## src/rtl/ff_ai_pkg.sv

```systemverilog
// Shared types and default constants for the NPC AI controller.
// Holds the FSM state encoding (also exposed on state_dbg) and the LFSR definition.
package ff_ai_pkg;

    localparam int CNT_W = 8;
    localparam int POS_W = 10;

    typedef enum logic [2:0] {
        ST_IDLE     = 3'd0,
        ST_OBSERVE  = 3'd1,
        ST_APPROACH = 3'd2,
        ST_RETREAT  = 3'd3,
        ST_JUMP     = 3'd4,
        ST_FIRE     = 3'd5
    } npc_ai_state_t;

    localparam logic [CNT_W-1:0] DEF_DECIDE_FRAMES = 8'd8;
    localparam logic [CNT_W-1:0] DEF_MOVE_FRAMES   = 8'd16;
    localparam logic [CNT_W-1:0] DEF_JUMP_FRAMES   = 8'd2;
    localparam logic [CNT_W-1:0] DEF_FIRE_COOLDOWN = 8'd90;

    localparam logic [POS_W-1:0] DEF_NEAR_DIST = 10'd40;
    localparam logic [POS_W-1:0] DEF_FAR_DIST  = 10'd120;
    localparam logic [POS_W-1:0] DEF_X_MIN     = 10'd10;
    localparam logic [POS_W-1:0] DEF_X_MAX     = 10'd590;

    // Fibonacci taps 16,14,13,11 expressed as bit positions 15,13,12,10.
    localparam logic [15:0] LFSR_SEED = 16'hACE1;
    localparam logic [15:0] LFSR_TAPS = 16'hB400;

    function automatic logic [15:0] lfsr_next(input logic [15:0] cur);
        lfsr_next = {cur[14:0], ^(cur & LFSR_TAPS)};
    endfunction

    // Magnitude of the 11-bit signed difference a - b; always fits in POS_W bits.
    function automatic logic [POS_W-1:0] abs_dist(input logic [POS_W-1:0] a,
                                                  input logic [POS_W-1:0] b);
        logic [POS_W:0] d;
        d = {1'b0, a} - {1'b0, b};
        if (d[POS_W]) begin
            abs_dist = ~d[POS_W-1:0] + {{(POS_W-1){1'b0}}, 1'b1};
        end else begin
            abs_dist = d[POS_W-1:0];
        end
    endfunction

endpackage

```

## src/rtl/frame_tick_sync.sv

```systemverilog
// Brings the asynchronous VGA vertical sync into the Clk domain and turns each
// rising edge into a single registered tick, three Clk cycles after the edge.
module frame_tick_sync (
    input  logic Clk,
    input  logic Reset,
    input  logic frame_clk,
    output logic tick
);

    logic sync1_r;
    logic sync2_r;
    logic prev_r;

    // Two-flop synchronizer, edge history and registered edge pulse.
    always_ff @(posedge Clk) begin
        if (Reset) begin
            sync1_r <= 1'b0;
            sync2_r <= 1'b0;
            prev_r  <= 1'b0;
            tick    <= 1'b0;
        end else begin
            sync1_r <= frame_clk;
            sync2_r <= sync1_r;
            prev_r  <= sync2_r;
            tick    <= sync2_r & ~prev_r;
        end
    end

endmodule

```

## src/rtl/npc_ai_controller.sv

```systemverilog
// Frame-paced opponent brain: observes NPC/player spacing and drives move/jump/shoot levels.
// Define NPC_AI_RANDOM_EN to add LFSR-varied decision spacing and occasional idle jumps.
module npc_ai_controller
    import ff_ai_pkg::*;
#(
    parameter logic [CNT_W-1:0] DECIDE_FRAMES = DEF_DECIDE_FRAMES,
    parameter logic [CNT_W-1:0] MOVE_FRAMES   = DEF_MOVE_FRAMES,
    parameter logic [CNT_W-1:0] JUMP_FRAMES   = DEF_JUMP_FRAMES,
    parameter logic [CNT_W-1:0] FIRE_COOLDOWN = DEF_FIRE_COOLDOWN,
    parameter logic [POS_W-1:0] NEAR_DIST     = DEF_NEAR_DIST,
    parameter logic [POS_W-1:0] FAR_DIST      = DEF_FAR_DIST,
    parameter logic [POS_W-1:0] X_MIN         = DEF_X_MIN,
    parameter logic [POS_W-1:0] X_MAX         = DEF_X_MAX
) (
    input  logic             Clk,
    input  logic             Reset,
    input  logic             frame_clk,
    input  logic             enable,
    input  logic [POS_W-1:0] NPC_X,
    input  logic [POS_W-1:0] Player_X,
    output logic             NPC_Left,
    output logic             NPC_Right,
    output logic             NPC_Up,
    output logic             NPC_Shoot,
    output logic [2:0]       state_dbg
);

    logic             tick_s;
    logic [POS_W-1:0] dist_s;
    logic             right_of_s;
    logic             at_limit_s;
    logic [CNT_W-1:0] reload_s;
    logic             idle_jump_s;

    npc_ai_state_t    state_r;
    npc_ai_state_t    nxt_state_s;
    logic [CNT_W-1:0] decide_cnt_r;
    logic [CNT_W-1:0] nxt_decide_s;
    logic [CNT_W-1:0] move_cnt_r;
    logic [CNT_W-1:0] nxt_move_s;
    logic [CNT_W-1:0] jump_cnt_r;
    logic [CNT_W-1:0] nxt_jump_s;
    logic [CNT_W-1:0] cooldown_r;
    logic [CNT_W-1:0] nxt_cool_s;
    logic             left_s;
    logic             right_s;
    logic             up_s;
    logic             shoot_s;

    frame_tick_sync u_tick (
        .Clk       (Clk),
        .Reset     (Reset),
        .frame_clk (frame_clk),
        .tick      (tick_s)
    );

    // Positions are only acted on in tick cycles, which is the once-per-frame sample.
    assign dist_s     = abs_dist(NPC_X, Player_X);
    assign right_of_s = (NPC_X >= Player_X);
    // Wall behind the NPC when it backs away from the player.
    assign at_limit_s = right_of_s ? (NPC_X >= X_MAX) : (NPC_X <= X_MIN);

`ifdef NPC_AI_RANDOM_EN
    logic [15:0] lfsr_r;

    // Pseudo-random source, stepped once per frame regardless of FSM state.
    always_ff @(posedge Clk) begin
        if (Reset) begin
            lfsr_r <= LFSR_SEED;
        end else if (tick_s) begin
            lfsr_r <= lfsr_next(lfsr_r);
        end else begin
            lfsr_r <= lfsr_r;
        end
    end

    assign reload_s    = DECIDE_FRAMES + {{(CNT_W-3){1'b0}}, lfsr_r[2:0]};
    assign idle_jump_s = lfsr_r[3];
`else
    assign reload_s    = DECIDE_FRAMES;
    assign idle_jump_s = 1'b0;
`endif

    // Next-state and counter logic, applied by the register block only on ticks.
    always_comb begin
        nxt_state_s  = state_r;
        nxt_decide_s = decide_cnt_r;
        nxt_move_s   = move_cnt_r;
        nxt_jump_s   = jump_cnt_r;
        if ((state_r != ST_IDLE) && (cooldown_r != 8'd0)) begin
            nxt_cool_s = cooldown_r - 8'd1;
        end else begin
            nxt_cool_s = cooldown_r;
        end

        case (state_r)
            ST_IDLE: begin
                if (enable) begin
                    nxt_state_s  = ST_OBSERVE;
                    nxt_decide_s = DECIDE_FRAMES;
                end else begin
                    nxt_state_s  = ST_IDLE;
                end
            end
            ST_OBSERVE: begin
                if (decide_cnt_r <= 8'd1) begin
                    nxt_decide_s = 8'd0;
                    if (dist_s < NEAR_DIST) begin
                        if (at_limit_s) begin
                            nxt_state_s = ST_JUMP;
                            nxt_jump_s  = JUMP_FRAMES;
                        end else begin
                            nxt_state_s = ST_RETREAT;
                            nxt_move_s  = MOVE_FRAMES;
                        end
                    end else if ((cooldown_r == 8'd0) && (dist_s <= FAR_DIST)) begin
                        nxt_state_s = ST_FIRE;
                    end else if (dist_s > FAR_DIST) begin
                        nxt_state_s = ST_APPROACH;
                        nxt_move_s  = MOVE_FRAMES;
                    end else if (idle_jump_s) begin
                        nxt_state_s = ST_JUMP;
                        nxt_jump_s  = JUMP_FRAMES;
                    end else begin
                        nxt_decide_s = reload_s;
                    end
                end else begin
                    nxt_decide_s = decide_cnt_r - 8'd1;
                end
            end
            ST_APPROACH: begin
                if ((dist_s <= FAR_DIST) || (move_cnt_r <= 8'd1)) begin
                    nxt_state_s  = ST_OBSERVE;
                    nxt_decide_s = reload_s;
                    nxt_move_s   = 8'd0;
                end else begin
                    nxt_move_s   = move_cnt_r - 8'd1;
                end
            end
            ST_RETREAT: begin
                if (at_limit_s) begin
                    nxt_state_s  = ST_JUMP;
                    nxt_jump_s   = JUMP_FRAMES;
                    nxt_move_s   = 8'd0;
                end else if (move_cnt_r <= 8'd1) begin
                    nxt_state_s  = ST_OBSERVE;
                    nxt_decide_s = reload_s;
                    nxt_move_s   = 8'd0;
                end else begin
                    nxt_move_s   = move_cnt_r - 8'd1;
                end
            end
            ST_JUMP: begin
                if (jump_cnt_r <= 8'd1) begin
                    nxt_state_s  = ST_OBSERVE;
                    nxt_decide_s = reload_s;
                    nxt_jump_s   = 8'd0;
                end else begin
                    nxt_jump_s   = jump_cnt_r - 8'd1;
                end
            end
            ST_FIRE: begin
                nxt_state_s  = ST_OBSERVE;
                nxt_decide_s = reload_s;
                nxt_cool_s   = FIRE_COOLDOWN;
            end
            default: begin
                nxt_state_s  = ST_IDLE;
                nxt_decide_s = 8'd0;
                nxt_move_s   = 8'd0;
                nxt_jump_s   = 8'd0;
                nxt_cool_s   = 8'd0;
            end
        endcase
    end

    // Output decode from the state being entered; at most one level is ever set.
    always_comb begin
        left_s  = 1'b0;
        right_s = 1'b0;
        up_s    = 1'b0;
        shoot_s = 1'b0;
        case (nxt_state_s)
            ST_APPROACH: begin
                left_s  = right_of_s;
                right_s = ~right_of_s;
            end
            ST_RETREAT: begin
                left_s  = ~right_of_s;
                right_s = right_of_s;
            end
            ST_JUMP:  up_s    = 1'b1;
            ST_FIRE:  shoot_s = 1'b1;
            default:  up_s    = 1'b0;
        endcase
    end

    // FSM, counters and output registers; leaving battle forces everything idle at once.
    always_ff @(posedge Clk) begin
        if (Reset || !enable) begin
            state_r      <= ST_IDLE;
            decide_cnt_r <= 8'd0;
            move_cnt_r   <= 8'd0;
            jump_cnt_r   <= 8'd0;
            cooldown_r   <= 8'd0;
            NPC_Left     <= 1'b0;
            NPC_Right    <= 1'b0;
            NPC_Up       <= 1'b0;
            NPC_Shoot    <= 1'b0;
        end else if (tick_s) begin
            state_r      <= nxt_state_s;
            decide_cnt_r <= nxt_decide_s;
            move_cnt_r   <= nxt_move_s;
            jump_cnt_r   <= nxt_jump_s;
            cooldown_r   <= nxt_cool_s;
            NPC_Left     <= left_s;
            NPC_Right    <= right_s;
            NPC_Up       <= up_s;
            NPC_Shoot    <= shoot_s;
        end else begin
            state_r      <= state_r;
            decide_cnt_r <= decide_cnt_r;
            move_cnt_r   <= move_cnt_r;
            jump_cnt_r   <= jump_cnt_r;
            cooldown_r   <= cooldown_r;
            NPC_Left     <= NPC_Left;
            NPC_Right    <= NPC_Right;
            NPC_Up       <= NPC_Up;
            NPC_Shoot    <= NPC_Shoot;
        end
    end

    assign state_dbg = state_r;

endmodule

```

## config.mk

```make
export PLATFORM = asap7
export DESIGN_NAME = npc_ai_controller
export DESIGN_NICKNAME = d
export VERILOG_FILES = /design/src/rtl/ff_ai_pkg.sv /design/src/rtl/frame_tick_sync.sv /design/src/rtl/npc_ai_controller.sv
export SDC_FILE = /design/constraint.sdc
export NUM_CORES = 1
export LEC_CHECK = 0
export BUFFER_PORTS_ARGS = -buffer_cell BUFx2_ASAP7_75t_R
export CAP_MARGIN = 20
export CORE_MARGIN = 1
export CORE_UTILIZATION = 55
export CORNER = BC
export CTS_CLUSTER_SIZE = 8
export DETAILED_ROUTE_END_ITERATION = 8
export PLACE_DENSITY_LB_ADDON = 0.15
export SYNTH_ARGS = -nofsm -noshare
export SYNTH_HDL_FRONTEND = slang
export SYNTH_SLANG_ARGS = --single-unit
```

## constraint.sdc

```tcl
# times in ps, capacitances in fF
create_clock -name Clk -period 659 [get_ports Clk]
set_input_delay 65.9 -clock Clk [delete_from_list [all_inputs] [get_ports Clk]]
set_output_delay 65.9 -clock Clk [all_outputs]
set_load 5 [all_outputs]
```

==> flow_summary.yaml, run 1 <==
min_path:
  hold_start: "Reset"
  whs_path_depth: 2
  hp-class: "input pin to flop"
clock_tree:
  cts_resized: 0
  cts_setup_buffers: 0
  clk_latency_ps: 41
  clk_pin_slew_ps: 29
  cts_buffers: 5
  hold_buffers: 0
  cts_root_buf: "BUFx2"
  htreeDepth: 2
  cts_tree: "done"
  clockBufferDepth: 2
  cts_num_sinks: 43
synth:
  yosysTopAreaCell: "DFFHQNx1"
  ys_top_cells_by_area: "DFFHQNx1 (23%), OA21x2 (8.8%), AND3x1 (6.7%)"
  syn_nets: 457
  ys_top_cells_by_count: "OA21x2 (46), DFFHQNx1 (43), AND3x1 (41)"
  synth_seq_cells: 43
  synthFlopType: "DFFHQNx1"
  synth_cell_types: 43
  synth_area_per_cell_sq_um: 0.123
  yosys_warnings: 1
  seq_area_frac_synth: 0.235
  synthMostInstantiatedCell: "OA21x2"
  ys_async_sr_fraction: 0
  synth_area_sq_um: 53.4
  synth_top_area_share: 0.235
  syn_inst: 433
worst_setup_path:
  cp_max_fo: 12
  r2r_cells: 9
  r2r_start: "state_dbg[1]"
  critPathCaptureType: "flop"
  crit_type: "input pin to flop"
  critPathLaunchType: "input pin"
  setup.worst_path.start: "Player_X[4]"
  critical_path_arrival_ps: 415
  cp.required_ps: 691
final_layout:
  drive_gt1_frac: 0.410
  syn_to_final_growth_pct: 6.67
  nets: 477
  antenna_cells: 0
sta:
  slew_violations: 0
  fin_crit_ps: 383
  relSlewSlack: 0.540
  final.setup.tns_ps: 0
  hold_viol: 0
  clock.fmax_ghz: 2.61
  finalSetupViolCount: 0
  finalCritPeriodShare: 0.581
  hold_slack_ps: 30.7
  tightestPinTransition_ps: 147
  fin_worst_skew_ps: 3.87
  rsz0062_at_grt: "no"
floorplanning:
  dieArea_sq_um: 140
  start_util: 0.562
  die_y_um: 11.9
  die_w_um: 11.9
  io_pins: 31
  coreArea_sq_um: 95.0
  row_count: 36
placement:
  dp_hpwl_um: 744
  io_buffers: 30
  globalplace.congestion: 0.545
global_route:
  grt_pass1_wl_mm: 1.56
  gr-total-overflow: 0
  grt_max_degree: 36
  grt_use_total: 0.0828
  grt_pass1_vias: 3611
power_and_ir_drop:
  irDropWorstVdd_mv: 1.20
  power_density_mw_per_mm2: 3840
  p_leak_nw: 37.6
route:
  drt_iter0_drc: 49
  drc_errors: 0
  routed_wl_um: 946
  via_count: 3926
  dr.pass1.iters: 4
  wl_per_cell_um: 1.80
  viasPerCell: 7.46
  ant_nets: 0
status:
  status: "completed"
flow_run:
  drv_cap: 0
layout by cell type (no fill, tap or decap), types with 2 or more instances in the layout:
cell,Yosys,final
AOI211x1,6,6
AOI21x1,13,13
AND2x2,23,23
AND3x1,41,41
AO221x1,2,2
OAI21x1,11,11
OA31x2,7,7
OR3x2,2,2
BUFx4f,1,2
NOR3x1,3,3
AOI221x1,2,2
BUFx2,12,36
OR3x1,17,17
OR4x1,4,4
INVx1,32,32
OR2x2,11,11
OA211x2,19,19
XOR2x2,5,5
NOR2x1,28,28
AO31x2,3,3
OA221x2,3,3
AO211x2,6,6
OA21x2,46,46
DFFHQNx1,43,43
NAND2x1,17,17
INVx2,2,2
XNOR2x1,5,5
AO21x1,28,28
MAJx2,2,2
XNOR2x2,13,13
AO32x1,3,3
AND4x1,10,10
worst paths after layout:
| path | to | slack [ps] |
|---|---|---|
| worst max-delay path | jump_cnt_r[3] | 276 |
| worst min-delay path | u_tick.sync2_r | 31 |
| worst max register to register | jump_cnt_r[3] | 321 |
| worst min register to register | u_tick.sync2_r | 35 |
layout make-up:
cell class              instances  area, sq um
fillers                       520         38.1
multi-input cells             339         37.9
flip-flops and latches         43         12.5
repair buffers                 30         2.19
well taps                      72         2.10
inverters                      34         1.52
clock buffers                   8        0.671
report_power, final:
part           internal (mW)  total [mW]  switching, mW
Combinational         0.0333      0.0688         0.0355
Clock                 0.0195      0.0513         0.0318
Sequential            0.0981      0.0987       0.000570
cells by family (layout without fill, tap and decap cells):
kind of cell	count (synthesis)	count (layout)	synth area share
compound gates	152	152	0.356
xor+xnor	24	24	0.0738
fa+ha+maj	2	2	0.00492
buf+inv	51	72	0.0546
flops	43	43	0.235
simple gates	161	161	0.275
worst max-delay path, stage by stage:
cell	delay (ps)
BUFx2	20
XOR2x1	25
AO211x2	21
AO31x2	21
AOI211x1	31
NOR2x2	23
OA31x2	26
XNOR2x2	26
OR3x1	31
AOI211x1	53
AND2x2	30
AND3x1	18
OA21x2	16
registers in the layout (all words and copies together), names as in the netlist:
| register | cells |
|---|---|
| NPC_Left | 1 |
| NPC_Right | 1 |
| NPC_Shoot | 1 |
| NPC_Up | 1 |
| cooldown_r | 8 |
| decide_cnt_r | 8 |
| jump_cnt_r | 8 |
| move_cnt_r | 8 |
| state_dbg | 3 |
| u_tick.prev_r | 1 |
| u_tick.sync1_r | 1 |
| u_tick.sync2_r | 1 |
| u_tick.tick | 1 |
routing by layer:
| metal | wire, um | GRT usage |
|---|---|---|
| M7 | 0 | 0 |
| M6 | 0 | 0 |
| M5 | 23 | 0.0123 |
| M4 | 67 | 0.0218 |
| M3 | 448 | 0.162 |
| M2 | 407 | 0.206 |
through the flow:
step,utilization,area [sq um],worst slack [ps],total power [mW],instances
after floorplan,-,53.4,287,0.163,433
after global placement,0.592,56.2,237,0.171,518
after detailed placement,0.592,56.2,233,0.171,518
after CTS,0.599,56.9,280,0.219,526
after global routing,0.599,56.9,265,0.225,526
final,0.599,56.9,276,0.219,526
Note: power is estimated with default switching activity, not from simulation.
==> run 2: changes to the inputs <==
clock period = 370 ps   (was 659 ps; I/O delays follow)
==> run 2 against run 1 <==
Against the previous run:
- wire length rose by 1.8%
- highest routed layer unchanged
- register-to-register slack got worse by 230 ps
- hold slack got worse by 29 ps
- die area unchanged
- clock power up 95%
- non-clock buffer count increased by 11
==> flow_summary.yaml, run 2 (same netlist as run 1, synthesis figures left out) <==
floorplanning:
  coreArea_sq_um: 95.0
  row_count: 36
  start_util: 0.562
  die_w_um: 11.9
  die_y_um: 11.9
  io_pins: 31
  dieArea_sq_um: 140
clock_tree:
  clk_pin_slew_ps: 27
  htreeDepth: 2
  cts_buffers: 5
  cts_num_sinks: 43
  cts_tree: "done"
  cts_root_buf: "BUFx2"
  clockBufferDepth: 2
  hold_buffers: 0
  cts_setup_buffers: 0
  cts_resized: 0
  clk_latency_ps: 40
route:
  routed_wl_um: 963
  drt_iter0_drc: 128
  wl_m2_um: 425
  wl_m4_um: 68
  wl_per_cell_um: 1.79
  viasPerCell: 7.55
  via_count: 4057
  dr.pass1.iters: 3
  drc_errors: 0
  wl_m3_um: 447
  ant_nets: 0
power_and_ir_drop:
  p_leak_nw: 39.0
  power_density_mw_per_mm2: 6910
  irDropWorstVdd_mv: 2.14
final_layout:
  stdcell_area_sq_um: 58.0
  syn_to_final_growth_pct: 8.72
  nets: 488
  final_cell_mix: "OA21x2 (46), DFFHQNx1 (43), AND3x1 (41)"
  final_common_cell: "OA21x2"
  fin_cells: 537
  antenna_cells: 0
  drive_gt1_frac: 0.424
sta:
  fin_worst_skew_ps: 3.79
  hold_viol: 0
  tightestPinTransition_ps: 97.3
  finalCritPeriodShare: 0.853
  fin_crit_ps: 316
  hold_slack_ps: 2.21
  slew_violations: 0
  relSlewSlack: 0.696
  final.setup.tns_ps: 0
  fin_ws_ps: 54.4
  clock.fmax_ghz: 3.17
  finalSetupViolCount: 0
  rsz0062_at_grt: "no"
worst_setup_path:
  crit_path_frequent_cell: "AO211x2"
  crit_path_top_delay_cell: "AOI211x1"
  critPathCaptureType: "flop"
  cp_max_fo: 6
  critPathLaunchType: "input pin"
  critical_path_arrival_ps: 347
  worst_path_largest_cell_delay_ps: 32
  cp.required_ps: 401
  crit_chain: "BUFx2, XOR2x2, AO211x2, AO31x2, AOI211x1, AO211x2, AO32x2, OA221x2, OR3x2, OA21x2, NOR2x1, OR3x1, OA211x2"
  crit_type: "input pin to flop"
global_route:
  grt_max_degree: 36
  grt_pass1_vias: 3734
  grt_use_total: 0.0864
  gr-total-overflow: 0
  grt_pass1_wl_mm: 1.64
status:
  status: "completed"
placement:
  place_area_sq_um: 57.3
  io_buffers: 30
  globalplace.congestion: 0.543
  place_inst: 529
  place_worst_setup_slack_ps: 10.0
  dp_hpwl_um: 750
min_path:
  hp-class: "input pin to flop"
flow_run:
  drv_cap: 0
==> run 2: worst max-delay path: cells and delay by family <==
family                 cells  cell delay, ps
AO/OA/AOI/OAI              8             193
buffers and inverters      1              16
AND/OR/NAND/NOR            3              68
XOR/XNOR                   1              29
==> run 2: area by class of cell <==
type | count | area, sq um
Fill cell | 523 | 37.0
Timing Repair Buffer | 41 | 3.21
Sequential cell | 43 | 12.5
Multi-Input combinational cell | 339 | 37.9
Inverter | 34 | 1.52
Tap cell | 72 | 2.10
Clock buffer | 8 | 0.744
==> run 2: metrics by stage <==
| stage | utilization | total power [mW] |
|---|---|---|
| after floorplan | - | 0.289 |
| after global routing | 0.611 | 0.413 |
| after CTS | 0.611 | 0.403 |
| after global placement | 0.603 | 0.307 |
| final | 0.611 | 0.401 |
| after detailed placement | 0.603 | 0.307 |
==> run 2: final timing paths <==
check / startpoint / end / slack [ps] / depth (start not counted)
worst min-delay path: Reset / u_tick.sync2_r / 2 / 2
worst max-delay path: NPC_X[3] / move_cnt_r[1] / 54 / 13
worst max register to register: state_dbg[1] / jump_cnt_r[5] / 87 / 12
worst min register to register: u_tick.sync1_r / u_tick.sync2_r / 35 / 1
==> run 2: power by group <==
part	switching, mW	internal (mW)
Clock	0.0564	0.0435
Combinational	0.0643	0.0613
Sequential	0.000842	0.175
==> run 2: routing by layer <==
layer  global-route usage  share of wire  vias up
M1                      -              -     1617
M2                  0.219           0.44     2235
M3                  0.166           0.46      179
M4                 0.0233          0.071       26
M5                 0.0127          0.023        0
M6                      0              0        0
M7                      0              0        -
==> run 3: changes to the inputs <==
MAX_ROUTING_LAYER = M5   (was not set)
==> run 3 against run 2 <==
Against the previous run:
- sequential cell count unchanged
- register-to-register slack better by 2 ps
- total power down 2.4%
- cell count unchanged
- first-iteration DRC count down 20%
- sequential power about the same
- setup slack worse by 2.0 ps
- wire length down 1.3%
- global-route usage up 2.6 points
- combinational power about the same
- non-clock buffer count unchanged
==> flow_summary.yaml, run 3 (same netlist as run 1, synthesis figures left out) <==
status:
  status: "completed"
placement:
  globalplace.congestion: 0.599
  io_buffers: 30
  place_inst: 529
  place_worst_setup_slack_ps: 6.05
  dp_hpwl_um: 746
  place_area_sq_um: 57.3
final_layout:
  fin_cells: 537
  stdcell_area_sq_um: 57.9
  syn_to_final_growth_pct: 8.58
  utilization: 0.610
  final_common_cell: "OA21x2"
  drive_gt1_frac: 0.424
  nets: 488
  final_cell_mix: "OA21x2 (46), DFFHQNx1 (43), AND3x1 (41)"
  antenna_cells: 0
worst_setup_path:
  r2r_slack_ps: 89
  cp.required_ps: 401
  critPathLaunchType: "input pin"
  r2r_cells: 12
  cp_max_fo: 6
  crit_type: "input pin to flop"
  critical_path_arrival_ps: 348
  critPathCaptureType: "flop"
global_route:
  gr-total-overflow: 0
  grt_max_degree: 36
  grt_pass1_wl_mm: 1.63
  grt_pass1_vias: 3758
  grt_use_total: 0.112
sta:
  hold_viol: 0
  fin_ws_ps: 52.4
  fin_worst_skew_ps: 3.86
  fin_crit_ps: 318
  rsz0062_at_grt: "no"
  finalCritPeriodShare: 0.858
  final.setup.tns_ps: 0
  slew_violations: 0
  clock.fmax_ghz: 3.15
  relSlewSlack: 0.699
  finalSetupViolCount: 0
  tightestPinTransition_ps: 96.2
  hold_slack_ps: 2.07
route:
  drc_errors: 0
  drt_iter0_drc: 103
  routed_wl_um: 950
  dr.pass1.iters: 4
  ant_nets: 0
  viasPerCell: 7.46
  wl_per_cell_um: 1.77
  via_count: 4005
power_and_ir_drop:
  p_leak_nw: 38.9
  irDropWorstVdd_mv: 2.89
  power_density_mw_per_mm2: 6750
  p_total_mw: 0.391
clock_tree:
  clockBufferDepth: 2
  hold_buffers: 0
  clk_latency_ps: 40
  cts_buffers: 5
  htreeDepth: 2
  cts_resized: 0
  clk_pin_slew_ps: 28
  cts_num_sinks: 43
  cts_setup_buffers: 0
  cts_root_buf: "BUFx2"
  cts_tree: "done"
flow_run:
  drv_cap: 0
floorplanning:
  coreArea_sq_um: 95.0
  row_count: 36
  start_util: 0.562
  die_w_um: 11.9
  dieArea_sq_um: 140
  die_y_um: 11.9
  io_pins: 31
min_path:
  whs_path_depth: 2
  hp-class: "input pin to flop"
-- run 3: cell types whose count changed in the layout (fill, tap and decap cells not counted) --
cell and change:
BUFx4f +2, BUFx12 -1, BUFx2 -1
-- run 3: area by class of cell --
cell class,count,area [sq um]
clock buffers,8,0.671
flip-flops and latches,43,12.5
inverters,34,1.52
fillers,533,37.1
repair buffers,41,3.21
well taps,72,2.10
multi-input cells,339,37.9
-- run 3: path summary, 6_finish.rpt --
path,from,end
setup reg to reg,state_dbg[1],jump_cnt_r[3]
hold / removal,Reset,u_tick.sync2_r
hold reg to reg,u_tick.sync1_r,u_tick.sync2_r
setup / recovery,NPC_X[3],move_cnt_r[2]
-- run 3: layer usage --
layer  GRT usage  routed length, um  vias up
M3         0.162                436      176
M1             -                  -     1617
M5        0.0157                 23        0
M2         0.222                429     2183
M7             -                  0        -
M6             -                  0        0
M4        0.0180                 61       29
-- run 3: power breakdown --
group / internal (mW) / switching, mW / total (mW) / leakage, nW
sequential: 0.175 / 0.000846 / 0.176 / 7.09
combinational: 0.0612 / 0.0639 / 0.125 / 31.4
clock: 0.0347 / 0.0559 / 0.0906 / 0.435
-- run 3: critical path: stages --
cell and delay [ps]:
BUFx2 16, XOR2x2 30, AO211x2 19, AO31x2 21, AOI211x1 32, AO211x2 24, AO32x2 31, OA221x2 22
OR3x2 30, OA21x2 24, NOR2x1 14, OR3x1 23, OA211x2 22
